File: config.mk
export PLATFORM = ihp-sg13g2
export DESIGN_NAME = uart_rx
export DESIGN_NICKNAME = d
export VERILOG_FILES = /design/src/rtl/uart_rx.sv
export SDC_FILE = /design/constraint.sdc
export NUM_CORES = 1
export LEC_CHECK = 0
export BUFFER_PORTS_ARGS = -buffer_cell sg13g2_buf_2
export CAP_MARGIN = 20
export CORE_UTILIZATION = 59
export CTS_BUF_LIST = sg13g2_buf_8
export CTS_CLUSTER_DIAMETER = 60
export CTS_CLUSTER_SIZE = 4
export DETAILED_ROUTE_END_ITERATION = 7
export GPL_ROUTABILITY_DRIVEN = 1
export PLACE_DENSITY = 0.82
export SLEW_MARGIN = 20
export SYNTH_ARGS = -nofsm -noshare
export SYNTH_HDL_FRONTEND = slang
export SYNTH_SLANG_ARGS = --single-unit
File: constraint.sdc
create_clock -name clk -period 1.9 [get_ports clk]
set_input_delay 0.19 -clock clk [delete_from_list [all_inputs] [get_ports clk]]
set_output_delay 0.19 -clock clk [all_outputs]
set_load 0.03 [all_outputs]
File: src/rtl/uart_rx.sv
// 8N1 serial receiver with a one-entry byte buffer, overrun flag and frame-error pulse.
// Optional build macro UART_RX_MAJORITY_EN: 2-of-3 vote per bit, one cycle later.
module uart_rx #(
    parameter int CLKS_PER_BIT = 1085
) (
    input  logic       clk,
    input  logic       rst,
    input  logic       rx_in,
    input  logic       ren,
    output logic [7:0] dout,
    output logic       valid,
    output logic       overrun,
    output logic       frame_err
);

    localparam int CNT_W = (CLKS_PER_BIT > 1) ? $clog2(CLKS_PER_BIT) : 1;
    localparam int HALF  = CLKS_PER_BIT / 2;
`ifdef UART_RX_MAJORITY_EN
    localparam int START_DEC = HALF + 1;
`else
    localparam int START_DEC = HALF;
`endif
    localparam logic [CNT_W-1:0] START_LAST = CNT_W'(START_DEC);
    localparam logic [CNT_W-1:0] BIT_LAST   = CNT_W'(CLKS_PER_BIT - 1);

    typedef enum logic [2:0] {
        IDLE,
        START,
        DATA,
        STOP,
        BREAK
    } state_t;

    state_t           state;
    logic [CNT_W-1:0] cnt;
    logic [2:0]       bit_idx;
    logic [7:0]       shreg;
    logic             rx_meta_p0;
    logic             rxs;
    logic             bit_val;

    function automatic logic vote(input logic a, input logic b, input logic c);
        return (a & b) | (a & c) | (b & c);
    endfunction

    // Synchronizer stage: rx_in -> rx_meta_p0 -> rxs, idle-high after reset
    always_ff @(posedge clk or posedge rst) begin
        if (rst) begin
            rx_meta_p0 <= 1'b1;
            rxs        <= 1'b1;
        end else begin
            rx_meta_p0 <= rx_in;
            rxs        <= rx_meta_p0;
        end
    end

`ifdef UART_RX_MAJORITY_EN
    logic [1:0] hist;

    // Vote window: the two previous rxs samples plus the current one
    always_ff @(posedge clk or posedge rst) begin
        if (rst) begin
            hist <= 2'b11;
        end else begin
            hist <= {hist[0], rxs};
        end
    end

    always_comb begin
        bit_val = vote(hist[1], hist[0], rxs);
    end
`else
    always_comb begin
        bit_val = rxs;
    end
`endif

    // Frame FSM and registered output buffer
    always_ff @(posedge clk or posedge rst) begin
        if (rst) begin
            state     <= IDLE;
            cnt       <= '0;
            bit_idx   <= 3'd0;
            shreg     <= 8'h00;
            dout      <= 8'h00;
            valid     <= 1'b0;
            overrun   <= 1'b0;
            frame_err <= 1'b0;
        end else begin
            frame_err <= 1'b0;
            if (ren && valid) begin
                valid   <= 1'b0;
                overrun <= 1'b0;
            end

            case (state)
                IDLE: begin
                    cnt <= '0;
                    if (!rxs) begin
                        state <= START;
                    end
                end

                START: begin
                    if (cnt == START_LAST) begin
                        cnt     <= '0;
                        bit_idx <= 3'd0;
                        state   <= bit_val ? IDLE : DATA;
                    end else begin
                        cnt <= cnt + 1'b1;
                    end
                end

                DATA: begin
                    if (cnt == BIT_LAST) begin
                        cnt     <= '0;
                        shreg   <= {bit_val, shreg[7:1]};
                        bit_idx <= bit_idx + 3'd1;
                        if (bit_idx == 3'd7) begin
                            state <= STOP;
                        end
                    end else begin
                        cnt <= cnt + 1'b1;
                    end
                end

                STOP: begin
                    if (cnt == BIT_LAST) begin
                        cnt <= '0;
                        if (bit_val) begin
                            // A read in the same cycle consumes the old byte, so no overrun
                            dout    <= shreg;
                            valid   <= 1'b1;
                            overrun <= valid & ~ren;
                            state   <= IDLE;
                        end else begin
                            frame_err <= 1'b1;
                            state     <= BREAK;
                        end
                    end else begin
                        cnt <= cnt + 1'b1;
                    end
                end

                BREAK: begin
                    if (rxs) begin
                        state <= IDLE;
                    end
                end

                default: begin
                    state <= IDLE;
                end
            endcase
        end
    end

endmodule

# [Yosys cells after proc, flatten, opt, wreduce, memory -nomap -nowiden]
# Cells that the tools add are included.
[word_totals] regBits=38 word_cells=62 in_bits=4 out_inout_bits=11
[op_classes] bitwise=2 add_sub_neg=2 n_eq_ne=13 n_mux=26 n_reduce_logical=9
[op_table] op="11-bit case mux with 3 select lines" count=1
[op_table] op="3-bit 2-to-1 mux" count=9
[op_table] op="11-bit 2-to-1 mux" count=2
[op_table] op="3-bit case mux with 5 select lines" count=1
[op_table] op="2-bit inequality test (second input constant)" count=6
[op_table] op="11-bit by 1-bit adder with 11-bit output (second input constant)" count=1
[op_table] op="11-bit by 10-bit equality test with 1-bit output (second input constant)" count=1
[op_table] op="11-bit equality test (second input constant)" count=1
[op_table] op="1-bit 2-to-1 mux" count=11
[op_table] op="3-bit by 2-bit equality test with 1-bit output (second input constant)" count=2
[op_table] op="3-bit equality test (second input constant)" count=2
[op_table] op="3-bit case mux with 2 select lines" count=1
[op_table] op="3-bit AND reduction" count=2
[op_table] op="6-bit AND reduction" count=1
[op_table] op="3-bit by 1-bit adder with 3-bit output (second input constant)" count=1
[op_table] op="3-bit by 1-bit equality test with 1-bit output (second input constant)" count=1
[op_table] op="3-bit zero test" count=1
[op_table] op="3-bit nonzero test" count=1
[op_table] op="2-bit 2-to-1 mux" count=1
[op_table] op="2-bit AND reduction" count=1
[op_table] op="2-bit nonzero test" count=1
[op_table] op="2-bit OR reduction" count=1
[op_table] op="1-bit bitwise AND" count=1
[op_table] op="1-bit logical AND" count=1
[op_table] op="1-bit NOT" count=1

# [Longest topological paths before layout]
# Gate-level depths: netlist (run 1).
[logic_depth] ltp_word=5 ltp_mapped=7

# [Worst setup path before layout (run 1)]
# Ideal clock, no wire load.
[synth_path] path_type="register to register" startpoint="reg cnt[2]" endpoint="reg state[2]" slack_ns=0.543 setup_time_ns=0.122 period_less_slack_ns=1.357 stages_incl_launch_ff=6 n_path_buf=0 arrival_time_ns=1.235 path_cell_list="dfrbpq_1 nand4_1 nor4_2 inv_2 a221oi_1 mux2_1"
[synth_between] elab_chain_cells=3
[synth_rtl] element="start: declaration" line="35" rtl="logic [CNT_W-1:0] cnt;"
[synth_rtl] element="start signal: assignment" line="110" rtl="cnt <= cnt + 1'b1;"
[synth_rtl] element="start signal: assignment" line="123" rtl="cnt <= cnt + 1'b1;"
[synth_rtl] element="start signal: assignment" line="141" rtl="cnt <= cnt + 1'b1;"
[synth_rtl] element="11-bit equality test or 11-bit by 10-bit equality test with 1-bit output (tied branches)" line="115, 128, 105"
[synth_rtl] element="2-bit inequality test (no line)"
[synth_rtl] element="6-bit AND reduction (no line) *"
[synth_rtl] element="end signal: assignment" line="108" rtl="state <= bit_val ? IDLE : DATA;"
[synth_rtl] element="end: declaration" line="34" rtl="state_t state;"
# Every way passes the cells marked *; elsewhere a longest branch is shown, timed or not.
# A chain may end at the register's enable or synchronous reset.

# [Final worst setup path (run 1)]
[layout_path] startpoint="reg cnt[2]" endpoint="reg dout[5]"
[layout_between] elab_chain_cells=2
[layout_rtl] element="11-bit equality test" line="128" rtl="if (cnt == BIT_LAST) begin"
[layout_rtl] element="3-bit AND reduction (no line)"
[layout_rtl] element="end signal: assignment" line="132" rtl="dout <= shreg;"
[layout_rtl] element="end: declaration" line="10" rtl="output logic [7:0] dout,"
# Every way passes these cells.

==> results.yml, run 1 <==
outcome:
  status: "completed"
synth:
  synth_warnings: 1
  yosysUniqueCellTypes: 28
  avgSynthCellArea_um2: 20.02
  synth-main-ff-cell: "dfrbpq_1"
  synth_cells: 157
  ys_seq_elements: 38
  syn_nets: 161
  ys_seq_area_frac: 0.5924
  syn_area_um2: 3143
timing:
  clock.fmax_ghz: 0.6337
  final_hold_viol_count: 0
  finalSetupTns_ns: 0
  holdWs_ns: 0.1273
  setup_viol: 0
  maxSlewViolCount: 0
  worst_pin_slew_ns: 0.3262
  rsz0062_at_grt: "false"
  skew_ns: 0.003931
  drv_fanout: 0
  slew-limit-headroom: 0.8699
  fin_crit_sh: 0.8305
  setup_ws_ns: 0.3220
  period_needed_ns: 1.578
final_layout:
  nets: 192
  fillers: 210
  antennaDiodeCount: 0
  finish.utilization: 0.7149
  multiInputGateArea_um2: 1179
  layout_common_cells: "dfrbpq_1, mux2_1, nor2_1, buf_2, inv_1"
  seq_area_um2: 1862
  drive_gt1_frac: 0.1330
  area_delta_synth_final_pct: 12.18
  layout_commonest_cell: "dfrbpq_1"
floorplanning:
  io_pins: 15
  tap_cells: 0
  start_util: 0.6372
  core_um2: 4932
  rows: 18
  die_x_um: 108.0
  die_area_um2: 11660
  die_h_um: 108.0
clocking:
  cts_resized: 0
  hold_buffers: 0
  h-tree-depth: 3
  root_buffer: "buf_8"
  cts.clk_slew.worst_paths_ns: 0.03
  cts_setup_buffers: 0
  tritoncts_num_sinks: 38
  clockBufferDepth: 2
  clock_latency_ns: 0.17
  cts_tree: "done"
  cts_made_buffers: 9
setup_path:
  critPathCaptureType: "flop"
  r2r_cells: 5
  r2r_slack_ns: 0.32
  crit_type: "reg -> reg"
  cp-start-kind: "flop"
  cp.required_ns: 1.95
  cp.arrival_ns: 1.63
  cp_max_fo: 7
  r2r-end: "dout[5]"
  r2r-start: "cnt[2]"
worst_hold_path:
  hold_class: "in -> reg"
  hold_depth: 2
  min-delay-start: "rx_in"
  min_delay_worst_endpoint: "rx_meta_p0"
routing:
  drc: 0
  drtPass1Iterations: 4
  dr.first_iter.drc_count: 76
  ant_nets: 0
  via_per_inst: 6.356
  vias: 1195
  wl_metal4_um: 77
  drt-total-wl_um: 4359
  wl_per_cell_um: 23.19
  wl_metal2_um: 2300
  wl_metal3_um: 1981
global_route:
  grt_pass1_wl_um: 7207
  gr-total-overflow: 0
  antenna_found_initial: 0
  grt_pass1_vias: 1218
  grt_max_degree: 9
  grt_usage: 0.05831
pwr:
  power_density_nw_per_um2: 548.5
  ir_drop_uv: 2659
  power.leakage_nw: 111.6
placement:
  gp_congestion: 0.4635
  dp_slack_ns: 0.3750
  numPortBuffers: 14
  dp_hpwl_um: 3216
job:
  maxCapViolations: 0
## worst max path at each step
stage | start | to | slack, ns | cells past startpoint
finish | cnt[2] | dout[5] | 0.32 | 5
global placement | cnt[2] | dout[4] | 0.45 | 5
global route | cnt[2] | dout[5] | 0.18 | 5
detailed placement | cnt[2] | state[0] | 0.37 | 5
floorplan | cnt[2] | state[2] | 0.54 | 5
CTS | cnt[2] | dout[5] | 0.35 | 5
## critical path, cell delays in order, from the launching register on
cell      delay (ns)
dfrbpq_1        0.22
nand4_1         0.30
nor4_2          0.35
nand4_1         0.23
buf_1           0.20
mux2_1          0.17
## kinds of logic (layout without fill, tap and decap cells)
family / count (synthesis) / in the layout / synth area share
AO/OA/AOI/OAI: 14 / 14 / 0.04387
XOR/XNOR: 10 / 10 / 0.04619
buffers and inverters: 15 / 46 / 0.03233
flip-flops: 38 / 38 / 0.5924
multiplexers: 19 / 19 / 0.1097
AND/OR/NAND/NOR: 61 / 61 / 0.1755
## cell usage after synthesis (all sizes together), types with 2 or more instances
cell    instances  area [µm²]
xnor2           6       87.09
nand2b          3       27.22
buf             4       39.92
nor3            8       72.58
nand3           4       36.29
xor2            4       58.06
o21ai           7       63.50
dfrbpq         38        1862
mux2           19       344.7
or2             2       18.14
a21oi           4       36.29
and2            5       45.36
nand2          10       72.58
nor2b           2       18.14
inv            11       61.69
nand4           3       32.66
nor4            5       65.32
nand3b          2       25.40
nor2           15       108.9
## routing by layer
layer | share of wire | GRT usage
Metal3 | 0.45 | 0.09596
Metal5 | 0 | 0
Metal4 | 0.018 | 0
Metal2 | 0.53 | 0.1427
## final cells by class
type | instances | share of cell area
clock inverters | 2 | 0.003088
multi-input cells | 104 | 0.3345
clock buffers | 9 | 0.06022
inverters | 11 | 0.01750
flip-flops and latches | 38 | 0.5280
repair buffers | 24 | 0.05661
## metrics by stage
step	total power, W	cell area [µm²]	instances
after global placement	0.001376	3302	177
after detailed placement	0.001385	3302	177
after CTS	0.001946	3525	188
final	0.001934	3525	188
after global routing	0.002008	3525	188
after floorplan	0.001346	3143	157
## registers in the layout, indices dropped and copies added, names as in the netlist
name        count
bit_idx         3
valid           1
state           3
frame_err       1
bit_val         1
overrun         1
rx_meta_p0      1
shreg           8
dout            8
cnt            11
## report_power, final
part,internal (W),total (W),switching (W)
clock,0.000350,0.000556,0.000206
combinational,0.0000688,0.000145,0.0000763
sequential,0.00118,0.00123,0.0000524
Note: power is estimated with default switching activity, not from simulation.
==> inputs of run 2 (changes only) <==
Clock period 1.9 ns to 1.5 ns, I/O delays scaled along.
==> run 2 against run 1 <==
  * Global-route usage grew 0.14 points
  * First-iteration DRC count grew 70%
  * Final area grew 1.1%
  * Combinational power grew 29%
  * Clock skew shrank 0.0013 ns
  * Sequential share of layout area shrank 0.56 points
  * Clock-buffer cell count is the same
  * Non-clock buffer count grew 5
  * Hold slack lost 0.036 ns
  * Sequential power grew 27%
  * Power grew 27%
  * Fmax grew 11%
==> results.yml, run 2 (synthesized netlist as in run 1, its figures left out) <==
placement:
  numPortBuffers: 14
  gp_congestion: 0.4697
  dp_slack_ns: 0.08932
  dp_hpwl_um: 3358
  dp.cells: 180
routing:
  drc: 0
  drt-total-wl_um: 4475
  via_per_inst: 6.264
  wl_per_cell_um: 23.19
  drtPass1Iterations: 4
  ant_nets: 0
  dr.first_iter.drc_count: 129
  vias: 1209
timing:
  period_needed_ns: 1.415
  fin_crit_sh: 0.9436
  rsz0062_at_grt: "false"
  skew_ns: 0.002601
  drv_fanout: 0
  clock.fmax_ghz: 0.7065
  setup_viol: 0
  slew-limit-headroom: 0.8882
  maxSlewViolCount: 0
  finalSetupTns_ns: 0
  final_hold_viol_count: 0
  worst_pin_slew_ns: 0.2804
  setup_ws_ns: 0.08460
  holdWs_ns: 0.09146
setup_path:
  cp_slowest_cell: "a221oi_1"
  crit_chain: "or4_1 > nor4_2 > buf_2 > inv_2 > a221oi_1 > mux2_1"
  crit_buf_inv: 2
  cp-start-kind: "flop"
  max_stage_delay_ns: 0.27
  path_delay_family: "simple AND/OR/NAND/NOR gates"
  critPathCaptureType: "flop"
  cp.arrival_ns: 1.46
  cp.required_ns: 1.55
  crit_type: "reg -> reg"
  cp_max_fo: 6
final_layout:
  antennaDiodeCount: 0
  drive_gt1_frac: 0.1347
  largest_register_ffs: 11
  layout_commonest_cell: "dfrbpq_1"
  nets: 197
  area_delta_synth_final_pct: 13.39
  finalNonFillerCells: 193
  regMostFlops: "cnt"
  finish.utilization: 0.7226
  layout_common_cells: "dfrbpq_1, mux2_1, nor2_1, buf_2, buf_1"
  largestRegisters: "cnt (11), dout (8), shreg (8)"
clocking:
  root_buffer: "buf_8"
  clockBufferDepth: 2
  h-tree-depth: 3
  tritoncts_num_sinks: 38
  cts_made_buffers: 9
  cts.clk_slew.worst_paths_ns: 0.03
  cts_tree: "done"
  cts_resized: 0
  clock_latency_ns: 0.16
floorplanning:
  start_util: 0.6372
  die_x_um: 108.0
  die_area_um2: 11660
  rows: 18
  tap_cells: 0
  die_h_um: 108.0
  core_um2: 4932
  io_pins: 15
pwr:
  ir_drop_uv: 3542
  power.leakage_nw: 111.9
  power_density_nw_per_um2: 687.3
outcome:
  status: "completed"
global_route:
  grt_pass1_vias: 1240
  grt_usage: 0.05969
  grt_pass1_wl_um: 7488
  grt_max_degree: 9
  gr-total-overflow: 0
  antenna_found_initial: 0
worst_hold_path:
  hold_class: "in -> reg"
job:
  maxCapViolations: 0
-- run 2: worst register-to-register path: stages (launching register included) --
cell	delay [ns]
dfrbpq_1	0.22
or4_1	0.26
nor4_2	0.14
buf_2	0.14
inv_2	0.04
a221oi_1	0.27
mux2_1	0.22
-- run 2: power breakdown --
group | internal, W | switching, W
logic | 0.0000879 | 0.0000990
registers | 0.00149 | 0.0000696
clock network | 0.000444 | 0.000254
total | 0.00203 | 0.000423
-- run 2: worst paths after layout --
| path | from | end | slack, ns | cells past startpoint |
|---|---|---|---|---|
| max in group asynchronous | rst | shreg[6] | 0.81 | 4 |
| worst min register to register | rx_meta_p0 | bit_val | 0.20 | 0 |
| worst max-delay path | cnt[6] | state[2] | 0.08 | 6 |
| min in group asynchronous | rst | valid | 0.31 | 2 |
| worst max register to register | cnt[6] | state[2] | 0.08 | 6 |
| worst min-delay path | rx_in | rx_meta_p0 | 0.09 | 2 |
-- run 2: layer usage --
metal	global-route usage	part of all wire	vias to the layer above	wire length (µm)
Metal1	-	-	643	-
Metal2	0.1529	0.53	545	2389
Metal3	0.09305	0.45	21	2009
Metal4	0	0.017	0	76
Metal5	0	0	-	0
-- run 2: cell type report --
type                    count  area, µm²
clock inverters             2      10.89
flip-flops and latches     38       1862
inverters                  11      61.69
fillers                   201       1368
clock buffers               9      212.3
multi-input cells         104       1179
repair buffers             29      237.7
-- run 2: per-stage QoR --
stage               instance area [µm²]  total power (W)
floorplan                          3143         0.001705
global placement                   3324         0.001741
detailed placement                 3324         0.001757
CTS                                3547         0.002457
global route                       3563         0.002534
finish                             3563         0.002449
-- run 2: what timing repair did --
item	CTS	global route
hold buffers	0	0
setup buffers	0	2
endpoints found under the setup margin	0	17
==> inputs of run 3 (changes only) <==
--- a/config.mk
+++ b/config.mk
@@ -15,2 +15,3 @@
 export GPL_ROUTABILITY_DRIVEN = 1
+export HOLD_SLACK_MARGIN = 0.15
 export PLACE_DENSITY = 0.82
==> constraint.sdc (replaced) <==
create_clock -name clk -period 1.5 [get_ports clk]
set_input_delay 0.225 -clock clk [delete_from_list [all_inputs] [get_ports clk]]
set_output_delay 0.225 -clock clk [all_outputs]
set_load 0.03 [all_outputs]
==> run 3 against run 2 <==
  * Register-to-register slack about the same
  * Critical path type unchanged
  * Sequential power about the same
  * Final cell count is the same
  * Clock skew hardly changed
  * Via count up 0.17%
  * Global-route usage grew 0.16 points
  * Clock power about the same
  * Largest power group unchanged
  * Fmax hardly changed
  * Largest cell class unchanged
  * Critical path depth stayed put
  * Hold slack improved by 0.10 ns
==> results.yml, run 3 (synthesized netlist as in run 1, its figures left out) <==
outcome:
  status: "completed"
clocking:
  h-tree-depth: 3
  root_buffer: "buf_8"
  cts_made_buffers: 9
  clock_latency_ns: 0.17
  cts.clk_slew.worst_paths_ns: 0.03
  clockBufferDepth: 2
  cts_tree: "done"
  tritoncts_num_sinks: 38
floorplanning:
  die_h_um: 108.0
  start_util: 0.6372
  rows: 18
  tap_cells: 0
  die_area_um2: 11660
  die_x_um: 108.0
  core_um2: 4932
  io_pins: 15
final_layout:
  largest_register_ffs: 11
  multiInputGateArea_um2: 1190
  area_delta_synth_final_pct: 14.32
  largestRegisters: "cnt (11), dout (8), shreg (8)"
  seq_area_um2: 1862
  nets: 197
  regMostFlops: "cnt"
  finalNonFillerCells: 193
  layout_commonest_cell: "dfrbpq_1"
  antennaDiodeCount: 0
  drive_gt1_frac: 0.1503
  layout_common_cells: "dfrbpq_1, mux2_1, buf_2, nor2_1, inv_1"
  fillers: 208
timing:
  setup_viol: 0
  finalSetupTns_ns: 0
  worst_pin_slew_ns: 0.2751
  skew_ns: 0.002515
  slew-limit-headroom: 0.8903
  maxSlewViolCount: 0
  clock.fmax_ghz: 0.7059
  drv_fanout: 0
  fin_crit_sh: 0.9444
  final_hold_viol_count: 0
  period_needed_ns: 1.417
  rsz0062_at_grt: "false"
routing:
  ant_nets: 0
  drc: 0
  drtPass1Iterations: 4
  wl_per_cell_um: 23.49
  via_per_inst: 6.275
  vias: 1211
  dr.first_iter.drc_count: 66
  drt-total-wl_um: 4534
global_route:
  grt_pass1_wl_um: 7516
  grt_pass1_vias: 1259
  gr-total-overflow: 0
  grt_usage: 0.06126
  grt_max_degree: 9
  antenna_found_initial: 0
placement:
  dp_hpwl_um: 3467
  dp.cells: 179
  gp_congestion: 0.4685
  numPortBuffers: 14
pwr:
  power_density_nw_per_um2: 682.7
  power.leakage_nw: 107.4
  ir_drop_uv: 6581
setup_path:
  r2r_slack_ns: 0.08
  cp.required_ns: 1.55
  critPathCaptureType: "flop"
  cp_max_fo: 6
  crit_type: "reg -> reg"
  r2r-end: "state[2]"
  r2r-start: "cnt[6]"
  crit_start: "cnt[6]"
  cp-start-kind: "flop"
  r2r_cells: 6
  cp.arrival_ns: 1.47
worst_hold_path:
  min-delay-start: "rx_meta_p0"
  hold_class: "reg -> reg"
  min_delay_worst_endpoint: "bit_val"
  hold_depth: 0
job:
  maxCapViolations: 0
run 3: changes by cell type in the layout (fill, tap and decap cells not counted), sizes merged:
cell,change
dlygate4sd3,+1
buf,-1
run 3: cell type report:
class                      count  area share
multi-input combinational    104      0.3313
clock buffer                   9     0.05909
clock inverter                 2    0.003030
timing repair buffer          29     0.07121
sequential                    38      0.5182
inverter                      11     0.01717
run 3: worst max-delay path, cell delays in order, from the launching register on:
cell and delay, ns:
dfrbpq_1 0.22, or4_1 0.27, nor4_2 0.15, buf_2 0.14
inv_2 0.04, a221oi_1 0.27, mux2_1 0.22
run 3: how the worst max path moves through the flow:
stage                    end  slack (ns)
global route        state[2]        0.04
finish              state[2]        0.08
floorplan           state[2]        0.14
global placement     dout[7]        0.17
CTS                  dout[4]        0.08
detailed placement    cnt[3]        0.08
run 3: repair_timing:
action                                  in CTS  in global routing
endpoints found under the setup margin       0                  7
setup buffers                                0                  2
hold buffers                                 0                  1
gates resized for setup                      0                  1
endpoints found under the hold margin        0                  1
run 3: layer usage:
| metal | global-route usage | wire length (µm) |
|---|---|---|
| Metal5 | 0 | 0 |
| Metal4 | 0 | 127 |
| Metal3 | 0.09661 | 2034 |
| Metal2 | 0.1554 | 2372 |
run 3: where the power goes:
part | switching (W) | total [W] | internal, W
registers | 0.0000678 | 0.00156 | 0.00150
clock network | 0.000257 | 0.000700 | 0.000443
logic | 0.0000997 | 0.000190 | 0.0000902
run 3: through the flow:
step	hold WS, ns	setup WS, ns	power (W)	utilization	area (µm²)
after CTS	0.1550	0.07500	0.002460	0.7196	3549
after global routing	0.1997	0.03865	0.002540	0.7285	3593
after global placement	0.1868	0.1661	0.001742	0.6744	3326
after detailed placement	0.1902	0.07850	0.001754	0.6744	3326
final	0.1953	0.08344	0.002453	0.7285	3593
after floorplan	0.1836	0.1431	0.001705	-	3143
